==> src/rtl/dmem_arbiter.sv <==
// Round-robin arbiter sharing one single-port synchronous data memory between the
// processor data port (0) and a host/loader port (1); one transaction in flight.
module dmem_arbiter #(
  parameter int WORD_SIZE  = 16,
  parameter int ADDR_WIDTH = 12
) (
  input  logic                  Clock,
  input  logic                  Reset,
  input  logic                  P0_Read,
  input  logic                  P0_Write,
  input  logic [WORD_SIZE-1:0]  P0_Addr,
  input  logic [WORD_SIZE-1:0]  P0_WrData,
  output logic [WORD_SIZE-1:0]  P0_RdData,
  output logic                  P0_Waitreq,
  input  logic                  P1_Read,
  input  logic                  P1_Write,
  input  logic [WORD_SIZE-1:0]  P1_Addr,
  input  logic [WORD_SIZE-1:0]  P1_WrData,
  output logic [WORD_SIZE-1:0]  P1_RdData,
  output logic                  P1_Waitreq,
  output logic [ADDR_WIDTH-1:0] MemAddr,
  output logic [WORD_SIZE-1:0]  MemWrData,
  output logic                  MemWren,
  input  logic [WORD_SIZE-1:0]  MemQ,
  output logic                  Grant,
  output logic                  Busy
);

  typedef enum logic [1:0] {IDLE, ACCESS, RDATA} state_t;

  state_t                  state, state_nxt;
  logic                    ptr;
  logic                    grant;
  logic                    req0, req1;
  logic                    take, win;
  logic                    done0, done1;
  logic                    rdv0, rdv1;
  logic [WORD_SIZE-1:0]    rd_hold0, rd_hold1;
  logic [ADDR_WIDTH-1:0]   addr_p0;
  logic [WORD_SIZE-1:0]    wrdata_p0;
  logic                    wr_p0;
  logic                    unused_addr_hi;

  assign req0 = P0_Read | P0_Write;
  assign req1 = P1_Read | P1_Write;
  assign unused_addr_hi = ^{P0_Addr[WORD_SIZE-1:ADDR_WIDTH], P1_Addr[WORD_SIZE-1:ADDR_WIDTH]};

  always_comb begin
    state_nxt = state;
    take      = 1'b0;
    win       = 1'b0;
    done0     = 1'b0;
    done1     = 1'b0;
    rdv0      = 1'b0;
    rdv1      = 1'b0;
    case (state)
      IDLE: begin
        if (req0 | req1) begin
          take      = 1'b1;
          win       = (req0 & req1) ? ptr : req1;
          state_nxt = ACCESS;
        end
      end
      ACCESS: begin
        if (wr_p0) begin
          done0     = ~grant;
          done1     = grant;
          state_nxt = IDLE;
        end else begin
          state_nxt = RDATA;
        end
      end
      RDATA: begin
        done0     = ~grant;
        done1     = grant;
        rdv0      = ~grant;
        rdv1      = grant;
        state_nxt = IDLE;
      end
      default: state_nxt = IDLE;
    endcase
    // No completion is reported while reset is held.
    done0 = done0 & Reset;
    done1 = done1 & Reset;
    rdv0  = rdv0 & Reset;
    rdv1  = rdv1 & Reset;
  end

  always_ff @(posedge Clock) begin
    if (!Reset) begin
      state    <= IDLE;
      ptr      <= 1'b0;
      grant    <= 1'b0;
      rd_hold0 <= '0;
      rd_hold1 <= '0;
    end else begin
      state <= state_nxt;
      if (take) begin
        grant <= win;
        ptr   <= ~win;
      end
      if (rdv0) rd_hold0 <= MemQ;
      if (rdv1) rd_hold1 <= MemQ;
    end
  end

  // Grant stage: winner's request captured here, used unchanged in ACCESS
  always_ff @(posedge Clock) begin
    if (take) begin
      addr_p0   <= win ? P1_Addr[ADDR_WIDTH-1:0] : P0_Addr[ADDR_WIDTH-1:0];
      wrdata_p0 <= win ? P1_WrData : P0_WrData;
      wr_p0     <= win ? P1_Write : P0_Write;
    end
  end

  assign MemAddr    = addr_p0;
  assign MemWrData  = wrdata_p0;
  assign MemWren    = (state == ACCESS) & wr_p0 & Reset;
  assign Busy       = (state != IDLE);
  assign Grant      = grant;
  assign P0_Waitreq = req0 & ~done0;
  assign P1_Waitreq = req1 & ~done1;
  assign P0_RdData  = rdv0 ? MemQ : rd_hold0;
  assign P1_RdData  = rdv1 ? MemQ : rd_hold1;

endmodule
==> config.mk <==
export PLATFORM = asap7
export DESIGN_NAME = dmem_arbiter
export DESIGN_NICKNAME = d
export VERILOG_FILES = /design/src/rtl/dmem_arbiter.sv
export SDC_FILE = /design/constraint.sdc
export NUM_CORES = 1
export LEC_CHECK = 0
export BUFFER_PORTS_ARGS = -buffer_cell BUFx2_ASAP7_75t_R
export CORE_MARGIN = 2
export CORE_UTILIZATION = 43
export CORNER = TC
export DETAILED_ROUTE_END_ITERATION = 12
export PLACE_DENSITY = 0.78
export SYNTH_ARGS = -nofsm -noshare
export SYNTH_HDL_FRONTEND = slang
export SYNTH_SLANG_ARGS = --single-unit
==> constraint.sdc <==
# times in ps, capacitances in fF
create_clock -name Clock -period 510 [get_ports Clock]
set_clock_uncertainty 10 [all_clocks]
set_input_delay 76.5 -clock Clock [delete_from_list [all_inputs] [get_ports Clock]]
set_output_delay 76.5 -clock Clock [all_outputs]
set_load 1 [all_outputs]
==> asap7_excerpts/config.mk <==
# Excerpt of asap7/config.mk
# The design's config.mk overrides what is set with ?=.
export DONT_USE_CELLS          = *x1p*_ASAP7* *xp*_ASAP7*
export DONT_USE_CELLS          += SDF* ICG*
export IO_PLACER_H             ?= M4
export IO_PLACER_V             ?= M5
export MIN_ROUTING_LAYER       ?= M2
export MIN_CLK_ROUTING_LAYER   ?= M4
export MAX_ROUTING_LAYER       ?= M7
==> asap7_excerpts/tech.lef <==
# Excerpt of asap7/lef/asap7_tech_1x_201209.lef
LAYER M2
  TYPE ROUTING ;
  DIRECTION HORIZONTAL ;
  WIDTH 0.018 ;
  PITCH 0.045 0.036 ;
END M2
LAYER M3
  TYPE ROUTING ;
  DIRECTION VERTICAL ;
  PITCH 0.036 ;
  WIDTH 0.018 ;
END M3
LAYER M4
  TYPE ROUTING ;
  DIRECTION HORIZONTAL ;
  PITCH 0.048 ;
  WIDTH 0.024 ;
END M4
LAYER M5
  TYPE ROUTING ;
  DIRECTION VERTICAL ;
  PITCH 0.048 ;
  WIDTH 0.024 ;
END M5
LAYER M6
  TYPE ROUTING ;
  DIRECTION HORIZONTAL ;
  PITCH 0.064 ;
  WIDTH 0.032 ;
END M6
LAYER M7
  TYPE ROUTING ;
  DIRECTION VERTICAL ;
  PITCH 0.064 ;
  WIDTH 0.032 ;
  TYPE ROUTING ;
  DIRECTION VERTICAL ;
END M7
# Excerpt of asap7/lef/asap7sc7p5t_28_R_1x_220121a.lef
SITE asap7sc7p5t
  CLASS CORE ;
  SIZE 0.054 BY 0.270 ;
END asap7sc7p5t
==> asap7_excerpts/setRC.tcl <==
# Excerpt of asap7/setRC.tcl
# kohm/um and fF/um, for estimates until the routed wires are extracted.
set_layer_rc -layer M2 -resistance 4.62311E-02 -capacitance 1.84542E-01
set_layer_rc -layer M3 -resistance 3.63251E-02 -capacitance 1.53955E-01
set_layer_rc -layer M4 -resistance 2.03083E-02 -capacitance 1.89434E-01
set_layer_rc -layer M5 -resistance 1.93005E-02 -capacitance 1.71593E-01
set_layer_rc -layer M6 -resistance 1.18619E-02 -capacitance 1.76146E-01
set_layer_rc -layer M7 -resistance 1.25311E-02 -capacitance 1.47030E-01
set_wire_rc -signal -resistance 3.23151E-02 -capacitance 1.73323E-01
set_wire_rc -clock -resistance 5.13971E-02 -capacitance 1.44549E-01
==> asap7_excerpts/cells.lib <==
/* Excerpt of the cell library that the flow read, with its values unchanged. It holds, for a
   selection of cell families, the type with the most total area after synthesis of the first run.
   It also covers part of the worst setup path after synthesis of the first run. Some of that path's
   arcs have their delay table, with only the index points near the path's slews and loads. All
   files have the units and conditions of the first. Other cells, attributes and tables are omitted.
   */
/* asap7/lib/NLDM/asap7sc7p5t_AO_RVT_TT_nldm_211120.lib.gz */
library (asap7sc7p5t_AO_RVT_TT_nldm_211120) {
  delay_model : table_lookup;
  capacitive_load_unit (1,ff);
  leakage_power_unit : "1pW";
  time_unit : "1ps";
  voltage_unit : "1V";
  nom_temperature : 25;
  nom_voltage : 0.7;
  operating_conditions (PVT_0P7V_25C) {
    process : 1;
    temperature : 25;
    voltage : 0.7;
  }
  cell (AO21x1_ASAP7_75t_R) {
    area : 0.08748;
    leakage_power () {
      value : 121.333;
    }
    pin (Y) {
      direction : output;
      function : "(A1 * A2) + (B)";
    }
    pin (A1) {
      direction : input;
      capacitance : 0.556025;
    }
    pin (A2) {
      direction : input;
      capacitance : 0.57002;
    }
    pin (B) {
      direction : input;
      capacitance : 0.570737;
    }
  }
}
/* asap7/lib/NLDM/asap7sc7p5t_INVBUF_RVT_TT_nldm_220122.lib.gz */
library (asap7sc7p5t_INVBUF_RVT_TT_nldm_211120) {
  lu_table_template (delay_template_7x7_x1) {
    variable_1 : input_net_transition;
    variable_2 : total_output_net_capacitance;
  }
  cell (BUFx3_ASAP7_75t_R) {
    area : 0.08748;
    pin (Y) {
      direction : output;
      function : "A";
      timing () {
        related_pin : "A";
        timing_sense : positive_unate;
        timing_type : combinational;
        cell_fall (delay_template_7x7_x1) {
          index_1 ("10, 20, 40");
          index_2 ("2.88, 5.76, 11.52, 23.04");
          values ( \
            "20.5664, 24.3236, 30.9962, 43.6936", \
            "24.2364, 27.9728, 34.4761, 47.1618", \
            "30.5576, 34.4179, 41.1153, 53.6814" \
          );
        }
      }
    }
    pin (A) {
      direction : input;
      capacitance : 0.62959;
    }
  }
  cell (INVx1_ASAP7_75t_R) {
    area : 0.04374;
    pin (Y) {
      direction : output;
      function : "!A";
      timing () {
        related_pin : "A";
        timing_sense : negative_unate;
        timing_type : combinational;
        cell_fall (delay_template_7x7_x1) {
          index_1 ("5, 10");
          index_2 ("0.72, 1.44");
          values ( \
            "6.00518, 8.39622", \
            "7.71302, 10.1596" \
          );
        }
      }
    }
    pin (A) {
      direction : input;
      capacitance : 0.619928;
    }
  }
}
/* asap7/lib/NLDM/asap7sc7p5t_OA_RVT_TT_nldm_211120.lib.gz */
library (asap7sc7p5t_OA_RVT_TT_nldm_211120) {
  lu_table_template (delay_template_7x7_x1) {
    variable_1 : input_net_transition;
    variable_2 : total_output_net_capacitance;
  }
  cell (OA211x2_ASAP7_75t_R) {
    area : 0.11664;
    leakage_power () {
      value : 158.446;
    }
    pin (Y) {
      direction : output;
      function : "(A1 * B * C) + (A2 * B * C)";
    }
    pin (A1) {
      direction : input;
      capacitance : 0.488092;
    }
    pin (A2) {
      direction : input;
      capacitance : 0.516908;
    }
    pin (B) {
      direction : input;
      capacitance : 0.393812;
    }
    pin (C) {
      direction : input;
      capacitance : 0.404454;
    }
  }
  cell (OA21x2_ASAP7_75t_R) {
    area : 0.10206;
    pin (Y) {
      direction : output;
      function : "(A1 * B) + (A2 * B)";
      timing () {
        related_pin : "A2";
        timing_sense : positive_unate;
        timing_type : combinational;
        cell_fall (delay_template_7x7_x1) {
          index_1 ("10, 20, 40");
          index_2 ("1.44, 2.88");
          values ( \
            "25.1128, 28.5773", \
            "28.2634, 31.7266", \
            "34.282, 37.7652" \
          );
        }
      }
    }
    pin (A1) {
      direction : input;
      capacitance : 0.554684;
    }
    pin (A2) {
      direction : input;
      capacitance : 0.584891;
    }
    pin (B) {
      direction : input;
      capacitance : 0.572654;
    }
  }
}
/* asap7/lib/NLDM/asap7sc7p5t_SEQ_RVT_TT_nldm_220123.lib */
library (asap7sc7p5t_SEQ_RVT_TT_nldm_220123) {
  cell (DFFHQNx1_ASAP7_75t_R) {
    area : 0.2916;
    leakage_power () {
      value : 229.737;
    }
    pin (QN) {
      direction : output;
      function : "IQN";
    }
    pin (CLK) {
      direction : input;
      capacitance : 0.474736;
    }
    pin (D) {
      direction : input;
      capacitance : 0.558822;
    }
    ff (IQN,IQNN) {
      clocked_on : "CLK";
      next_state : "!D";
    }
  }
}
/* asap7/lib/NLDM/asap7sc7p5t_SIMPLE_RVT_TT_nldm_211120.lib.gz */
library (asap7sc7p5t_SIMPLE_RVT_TT_nldm_211120) {
  lu_table_template (delay_template_7x7_x1) {
    variable_1 : input_net_transition;
    variable_2 : total_output_net_capacitance;
  }
  cell (NAND2x1_ASAP7_75t_R) {
    area : 0.08748;
    leakage_power () {
      value : 91.2355;
    }
    pin (Y) {
      direction : output;
      function : "(!A) + (!B)";
    }
    pin (A) {
      direction : input;
      capacitance : 0.990183;
    }
    pin (B) {
      direction : input;
      capacitance : 0.990331;
    }
  }
  cell (OR4x1_ASAP7_75t_R) {
    area : 0.10206;
    pin (Y) {
      direction : output;
      function : "(A) + (B) + (C) + (D)";
      timing () {
        related_pin : "D";
        timing_sense : positive_unate;
        timing_type : combinational;
        cell_fall (delay_template_7x7_x1) {
          index_1 ("5, 10");
          index_2 ("0.72, 1.44, 2.88");
          values ( \
            "36.674, 40.7448, 47.3437", \
            "37.6846, 41.7428, 48.3407" \
          );
        }
      }
    }
    pin (A) {
      direction : input;
      capacitance : 0.596175;
    }
    pin (B) {
      direction : input;
      capacitance : 0.551855;
    }
    pin (C) {
      direction : input;
      capacitance : 0.547777;
    }
    pin (D) {
      direction : input;
      capacitance : 0.567232;
    }
  }
}
# == The excerpt's cells in the synthesized netlist of the first run ==
# synth_cell_usage
cell,count,total_area_um2
DFFHQNx1,65,18.954
OA211x2,43,5.016
OA21x2,35,3.572
NAND2x1,35,3.062
AO21x1,29,2.537
INVx1,34,1.487
OR4x1,12,1.225
BUFx3,6,0.525
types not in the excerpt (15),54,5.642
total,313,42.020

# == Worst setup path after synthesis of the first run, arc by arc ==
# Ideal clock, no wire load.
# synth_path_start
path_type,input port to output port
input_arrival_ps,76.5
# synth_path_arcs
cell,arc,edge_in_out,input_transition_ps,load_fF,arc_delay_ps,out_arrival_ps
INVx1,A -> Y,rise -> fall,0.0,0.57,3.8,80.3
OR4x1,D -> Y,fall -> fall,4.8,1.70,41.9,122.2
BUFx3,A -> Y,fall -> fall,21.3,9.76,32.9,155.1
BUFx3,A -> Y,fall -> fall,26.3,5.85,30.1,185.2
OA21x2,A2 -> Y,fall -> fall,18.0,1.00,26.6,211.7
# synth_path_end
arrival_ps,211.7
required_ps,423.5
slack_ps,211.8

==> flow_metrics.env, run 1 <==
export IMPL_place_ws_ps=107.6
export IMPL_cts_root_buf="BUFx2"
export IMPL_p_switching_uw=113.3
export IMPL_post_cts_setup_buffers=0
export IMPL_crit_chain="INVx2, OR3x1, BUFx6f, NAND2x1, OA21x2, BUFx2"
export IMPL_syn_cell_area_um2=42.02
export IMPL_wirelength_um=1058
export IMPL_power_frac_comb_pct=26.3
export IMPL_grt_total_usage_pct=6.523
export IMPL_yosys_top_cells_area="DFFHQNx1 45%, OA211x2 12%, OA21x2 8.5%, NAND2x1 7.3%, AO21x1 6.0%"
export IMPL_final_layout_size_suffix_gt1_share_pct=55.11
export IMPL_startpoint="state[0]"
export IMPL_cp_max_fo=33
export IMPL_synthCells=313
export IMPL_post_drt_via_cell_ratio=6.548
export IMPL_setup_tns_ps=0
export IMPL_holdCritPathClass="primary input to flip-flop"
export IMPL_synth_nets=399
export IMPL_drt_iter0_markers=75
export IMPL_status="completed"
export IMPL_wl_per_cell_um=2.027
export IMPL_fin_crit_sh_pct=85.59
export IMPL_swShare_pct=26.76
export IMPL_cp_endpoint="P0_RdData[0]"
export IMPL_synthFlopType="DFFHQNx1"
export IMPL_rows=36
export IMPL_cellPowerDensity_nw_per_um2=7724
export IMPL_h_tree_depth=3
export IMPL_cpPeakStageDelay_ps=75
export IMPL_cts_tree="built"
export IMPL_fp_dieH_um=13.89
export IMPL_power_internal_uw=310.1
export IMPL_fin_crit_ps=436.5
export IMPL_final_antenna_net_count=0
export IMPL_setup_violations_final=0
export IMPL_crit_buf_inv=3
export IMPL_grt_pass1_wl_um=1642
export IMPL_grt_pass1_vias=3258
export IMPL_diodes=0
export IMPL_fmax_ghz=2.291
export IMPL_synth_avg_cell_area_um2=0.1342
export IMPL_worst_setup_path_type="flip-flop to primary output"
export IMPL_slew_limit_headroom_pct=52.61
export IMPL_drt_pass1_iter_count=4
export IMPL_worstPathArrival_ps=350
export IMPL_ios=151
export IMPL_timing_rr_end="rd_hold0[0]"
export IMPL_cp_data_required_time_ps=424
export IMPL_synth_async_reset_ratio_pct=0
export IMPL_start_util_pct=43.99
export IMPL_worst_pin_slew_ps=151.7
export IMPL_synth_cell_types=23
export IMPL_ir_worst_vdd_v=0.002127
export IMPL_cp_depth=6
export IMPL_numClockSinks=65
export IMPL_gp_congestion=0.5505
export IMPL_path_delay_family="simple AND/OR/NAND/NOR gates"
export IMPL_hold_buffers=0
export IMPL_clk_path_buf_depth=2
export IMPL_clkPwrFrac_pct=28.9
export IMPL_seq_power_share_pct=44.8
export IMPL_ys_ff_latch=65
export IMPL_postCtsResizedCells=0
export IMPL_drv_cap=0
export IMPL_synth_most_common_cell="DFFHQNx1"
export IMPL_hold_viol_final=0
export IMPL_clock_latency_ps=62
export IMPL_core_area_um2=95.53
export IMPL_cts_clk_slew_worst_paths_ps=34
export IMPL_syn2layout_area_growth_pct=30.46
export IMPL_rsz0062_at_grt="false"
export IMPL_r2r_slack_ps=213
export IMPL_worst_slack_ps=73.47
export IMPL_synth_seq_area_share_pct=45.11
export IMPL_die_w_um=13.89
export IMPL_die_area_um2=192.8
export IMPL_critPathLaunchType="flip-flop"
export IMPL_cp_end_kind="primary output"
export IMPL_cts_buffers=9
export IMPL_synth_common_cells="65 x DFFHQNx1, 43 x OA211x2, 35 x NAND2x1, 35 x OA21x2, 34 x INVx1"
export IMPL_port_buffers=142
export IMPL_worstRegToRegCells=5
export IMPL_synth_top_area_share_pct=45.11
export IMPL_grt_overflow=0
export IMPL_drc=0
export IMPL_vias=3418
export IMPL_dp_hpwl_um=826
export IMPL_synth_warnings=1
export IMPL_nNetsFinal=531
export IMPL_grt_max_degree=49
export IMPL_yosys_area_top_type="DFFHQNx1"
export IMPL_p_leak_nw=50.34
export IMPL_slowest_stage="OR3x1"
export IMPL_worstReg2RegStart="state[0]"
export IMPL_finalMaxSlewViolations=0
[registers in the layout, indices dropped and copies added (netlist names)]
name       count
MemWrData     16
Grant          1
rd_hold0      16
wr_p0          1
rd_hold1      16
state          2
MemAddr       12
ptr            1
[metal layers]
layer  routed length (um)  global-route usage (%)  part of all wire, %
M2                    383                   12.58                   36
M3                    412                   10.50                   39
M7                      0                       0                    0
M5                     70                   3.222                  6.6
M4                    192                   6.438                   18
M6                      0                       0                    0
[power by group through the flow]
stage / sequential, mW / combinational (mW) / clock (mW)
after floorplan: 0.196 / 0.0729 / 0
after global placement: 0.197 / 0.111 / 0
after detailed placement: 0.197 / 0.112 / 0
after CTS: 0.190 / 0.113 / 0.124
after global routing: 0.191 / 0.119 / 0.129
final: 0.190 / 0.111 / 0.122
[worst min path at each step]
stage                  startpoint  depth (start not counted)  slack [ps]       endpoint
floorplan                   wr_p0                          1          47       state[1]
finish               P0_WrData[8]                          2          19   MemWrData[8]
global placement            wr_p0                          1          47       state[1]
CTS                  P0_WrData[5]                          2          16   MemWrData[5]
detailed placement          wr_p0                          1          48       state[1]
global route        P0_WrData[11]                          2          11  MemWrData[11]
[layout make-up]
class | instances | area [um^2]
multi-input cells | 189 | 19.57
inverters | 35 | 1.545
clock inverters | 2 | 0.1458
fillers | 522 | 40.71
well taps | 72 | 2.100
repair buffers | 145 | 10.67
clock buffers | 14 | 1.837
flip-flops and latches | 65 | 18.95
[logic make-up after synthesis]
group | synth area share (%)
AOI/OAI and AO/OA | 32.69
and+or+nand+nor | 13.88
DFF | 45.11
buffers and inverters | 8.328
[per-stage QoR]
stage	cell area, um^2	cells	hold WS [ps]	utilization (%)	total power [mW]
detailed placement	52.84	506	48.45	55.31	0.3088
finish	54.82	522	18.91	57.39	0.4234
global placement	52.84	506	47.34	55.31	0.3075
global route	54.82	522	10.57	57.39	0.4382
floorplan	42.02	313	46.61	-	0.2690
CTS	54.82	522	15.87	57.39	0.4266
[layout by cell type (no fill, tap or decap), drive strengths merged]
cell type and n:
AO21 29, BUF 159, AND2 4, AND4 2, NAND2 35, OA21 35, AND3 2, OR3 2
NAND3 1, DFFHQN 65, OAI21 1, AO22 19, OR4 12, OR2 3, OA211 43, NOR2 1
INV 37
[worst reg2reg max path: cells and delay by family, from the launching register on]
family | cells | stage delay (ps)
compound gates | 1 | 30
flops | 1 | 69
buf+inv | 2 | 71
simple gates | 2 | 105
Power figures use the tool's default switching activity.
==> run 2: changes to the inputs <==
--- a/config.mk
+++ b/config.mk
@@ -6,11 +6,13 @@
 export NUM_CORES = 1
 export LEC_CHECK = 0
 export BUFFER_PORTS_ARGS = -buffer_cell BUFx2_ASAP7_75t_R
+export CELL_PAD_IN_SITES_DETAIL_PLACEMENT = 0
+export CELL_PAD_IN_SITES_GLOBAL_PLACEMENT = 1
 export CORE_MARGIN = 2
-export CORE_UTILIZATION = 43
+export CORE_UTILIZATION = 39
 export CORNER = TC
 export DETAILED_ROUTE_END_ITERATION = 12
-export PLACE_DENSITY = 0.78
+export PLACE_DENSITY = 0.91
 export SYNTH_ARGS = -nofsm -noshare
 export SYNTH_HDL_FRONTEND = slang
 export SYNTH_SLANG_ARGS = --single-unit
==> run 2 against run 1 <==
  * Largest power group unchanged
  * Combinational power barely moved
  * Worst setup slack improved by 7.7 ps
  * Final cell count rose by 0.38%
  * Flip-flop and latch count did not move
  * Sequential share of layout area fell by 0.11 points
  * Critical endpoint is now P0_RdData[3]
  * Cell area rose by 0.32%
  * First-iteration DRC count fell by 25%
  * Non-clock buffer count did not move
  * Largest cell class unchanged
==> flow_metrics.env, run 2 (same netlist as run 1, synthesis figures left out) <==
export IMPL_fin_cells=524
export IMPL_finalMaxSlewViolations=0
export IMPL_power_frac_comb_pct=25.8
export IMPL_vias=3378
export IMPL_rows=37
export IMPL_worst_setup_path_type="flip-flop to primary output"
export IMPL_cp_max_fo=36
export IMPL_hold_viol_final=0
export IMPL_place_ws_ps=120.6
export IMPL_gp_congestion=0.5467
export IMPL_final_layout_size_suffix_gt1_share_pct=55.11
export IMPL_numClockSinks=65
export IMPL_cts_root_buf="BUFx2"
export IMPL_critPathLaunchType="flip-flop"
export IMPL_drt_iter0_markers=56
export IMPL_hold_buffers=0
export IMPL_cp_end_kind="primary output"
export IMPL_final_cell_mix="151 x BUFx2, 65 x DFFHQNx1, 43 x OA211x2"
export IMPL_drt_pass1_iter_count=2
export IMPL_grt_overflow=0
export IMPL_holdCritPathClass="primary input to flip-flop"
export IMPL_wl_per_cell_um=2.063
export IMPL_worst_pin_slew_ps=149.7
export IMPL_worstPathArrival_ps=342
export IMPL_dp_hpwl_um=841.4
export IMPL_nNetsFinal=531
export IMPL_fmax_ghz=2.332
export IMPL_post_drt_via_cell_ratio=6.447
export IMPL_final_common_cell="BUFx2"
export IMPL_final_cell_area_um2=55.00
export IMPL_syn2layout_area_growth_pct=30.88
export IMPL_clock_latency_ps=62
export IMPL_grt_max_degree=49
export IMPL_cellPowerDensity_nw_per_um2=7822
export IMPL_power_uw=430.2
export IMPL_fin_crit_sh_pct=84.08
export IMPL_cts_clk_slew_worst_paths_ps=35
export IMPL_fin_util_pct=53.37
export IMPL_ios=151
export IMPL_start_util_pct=40.78
export IMPL_cp_data_required_time_ps=424
export IMPL_post_cts_setup_buffers=0
export IMPL_wirelength_um=1081
export IMPL_drc=0
export IMPL_cts_buffers=9
export IMPL_seq_power_share_pct=44.1
export IMPL_hold_ws_ps=18.50
export IMPL_p_leak_nw=50.57
export IMPL_clk_path_buf_depth=2
export IMPL_rsz0062_at_grt="false"
export IMPL_ir_worst_vdd_v=0.002168
export IMPL_swShare_pct=26.27
export IMPL_slew_limit_headroom_pct=53.22
export IMPL_core_area_um2=103.0
export IMPL_worst_slack_ps=81.20
export IMPL_port_buffers=142
export IMPL_p_switching_uw=113.0
export IMPL_fp_dieH_um=14.38
export IMPL_placed_area_um2=52.90
export IMPL_h_tree_depth=3
export IMPL_fin_crit_ps=428.8
export IMPL_setup_violations_final=0
export IMPL_die_area_um2=206.8
export IMPL_postCtsResizedCells=0
export IMPL_r2r_slack_ps=220
export IMPL_cts_tree="built"
export IMPL_final_antenna_net_count=0
export IMPL_dpl_cell_count=508
export IMPL_status="completed"
export IMPL_power_internal_uw=317.1
export IMPL_grt_pass1_vias=3182
export IMPL_setup_tns_ps=0
export IMPL_grt_total_usage_pct=6.151
export IMPL_clkPwrFrac_pct=30.0
export IMPL_grt_pass1_wl_um=1662
export IMPL_die_w_um=14.38
export IMPL_drv_cap=0
export IMPL_diodes=0
run 2: path summary, 6_finish.rpt:
kind            startpoint       endpoint  cells after the start
max               state[0]   P0_RdData[3]                      6
min          P0_WrData[10]  MemWrData[10]                      2
max reg2reg       state[0]    rd_hold0[5]                      5
min reg2reg          wr_p0       state[1]                      1
run 2: critical path, stage by stage (launching register included):
cell	delay, ps
DFFHQNx1	69
INVx2	17
OR3x1	67
BUFx6f	48
NAND2x1	25
OA21x2	24
BUFx2	19
run 2: power by group through the flow:
stage | logic [mW] | registers, mW | clock network (mW)
detailed placement | 0.112 | 0.197 | 0
global route | 0.118 | 0.191 | 0.135
CTS | 0.113 | 0.190 | 0.131
floorplan | 0.0729 | 0.196 | 0
global placement | 0.111 | 0.197 | 0
finish | 0.111 | 0.190 | 0.129
run 2: cell type report:
class                      count  area (um^2)
inverter                      35        1.545
multi-input combinational    189        19.57
timing repair buffer         145        10.67
sequential                    65        18.95
clock buffer                  15        2.027
fill                         565        48.04
tap                           74        2.158
clock inverter                 1      0.07290
run 2: layer usage:
| metal | wire (um) | global-route usage, % | vias up |
|---|---|---|---|
| M1 | - | - | 1369 |
| M2 | 391 | 12.13 | 1681 |
| M3 | 401 | 9.373 | 251 |
| M4 | 220 | 6.961 | 73 |
| M5 | 68 | 2.552 | 4 |
| M6 | 0 | 0 | 0 |
| M7 | 0 | 0 | - |
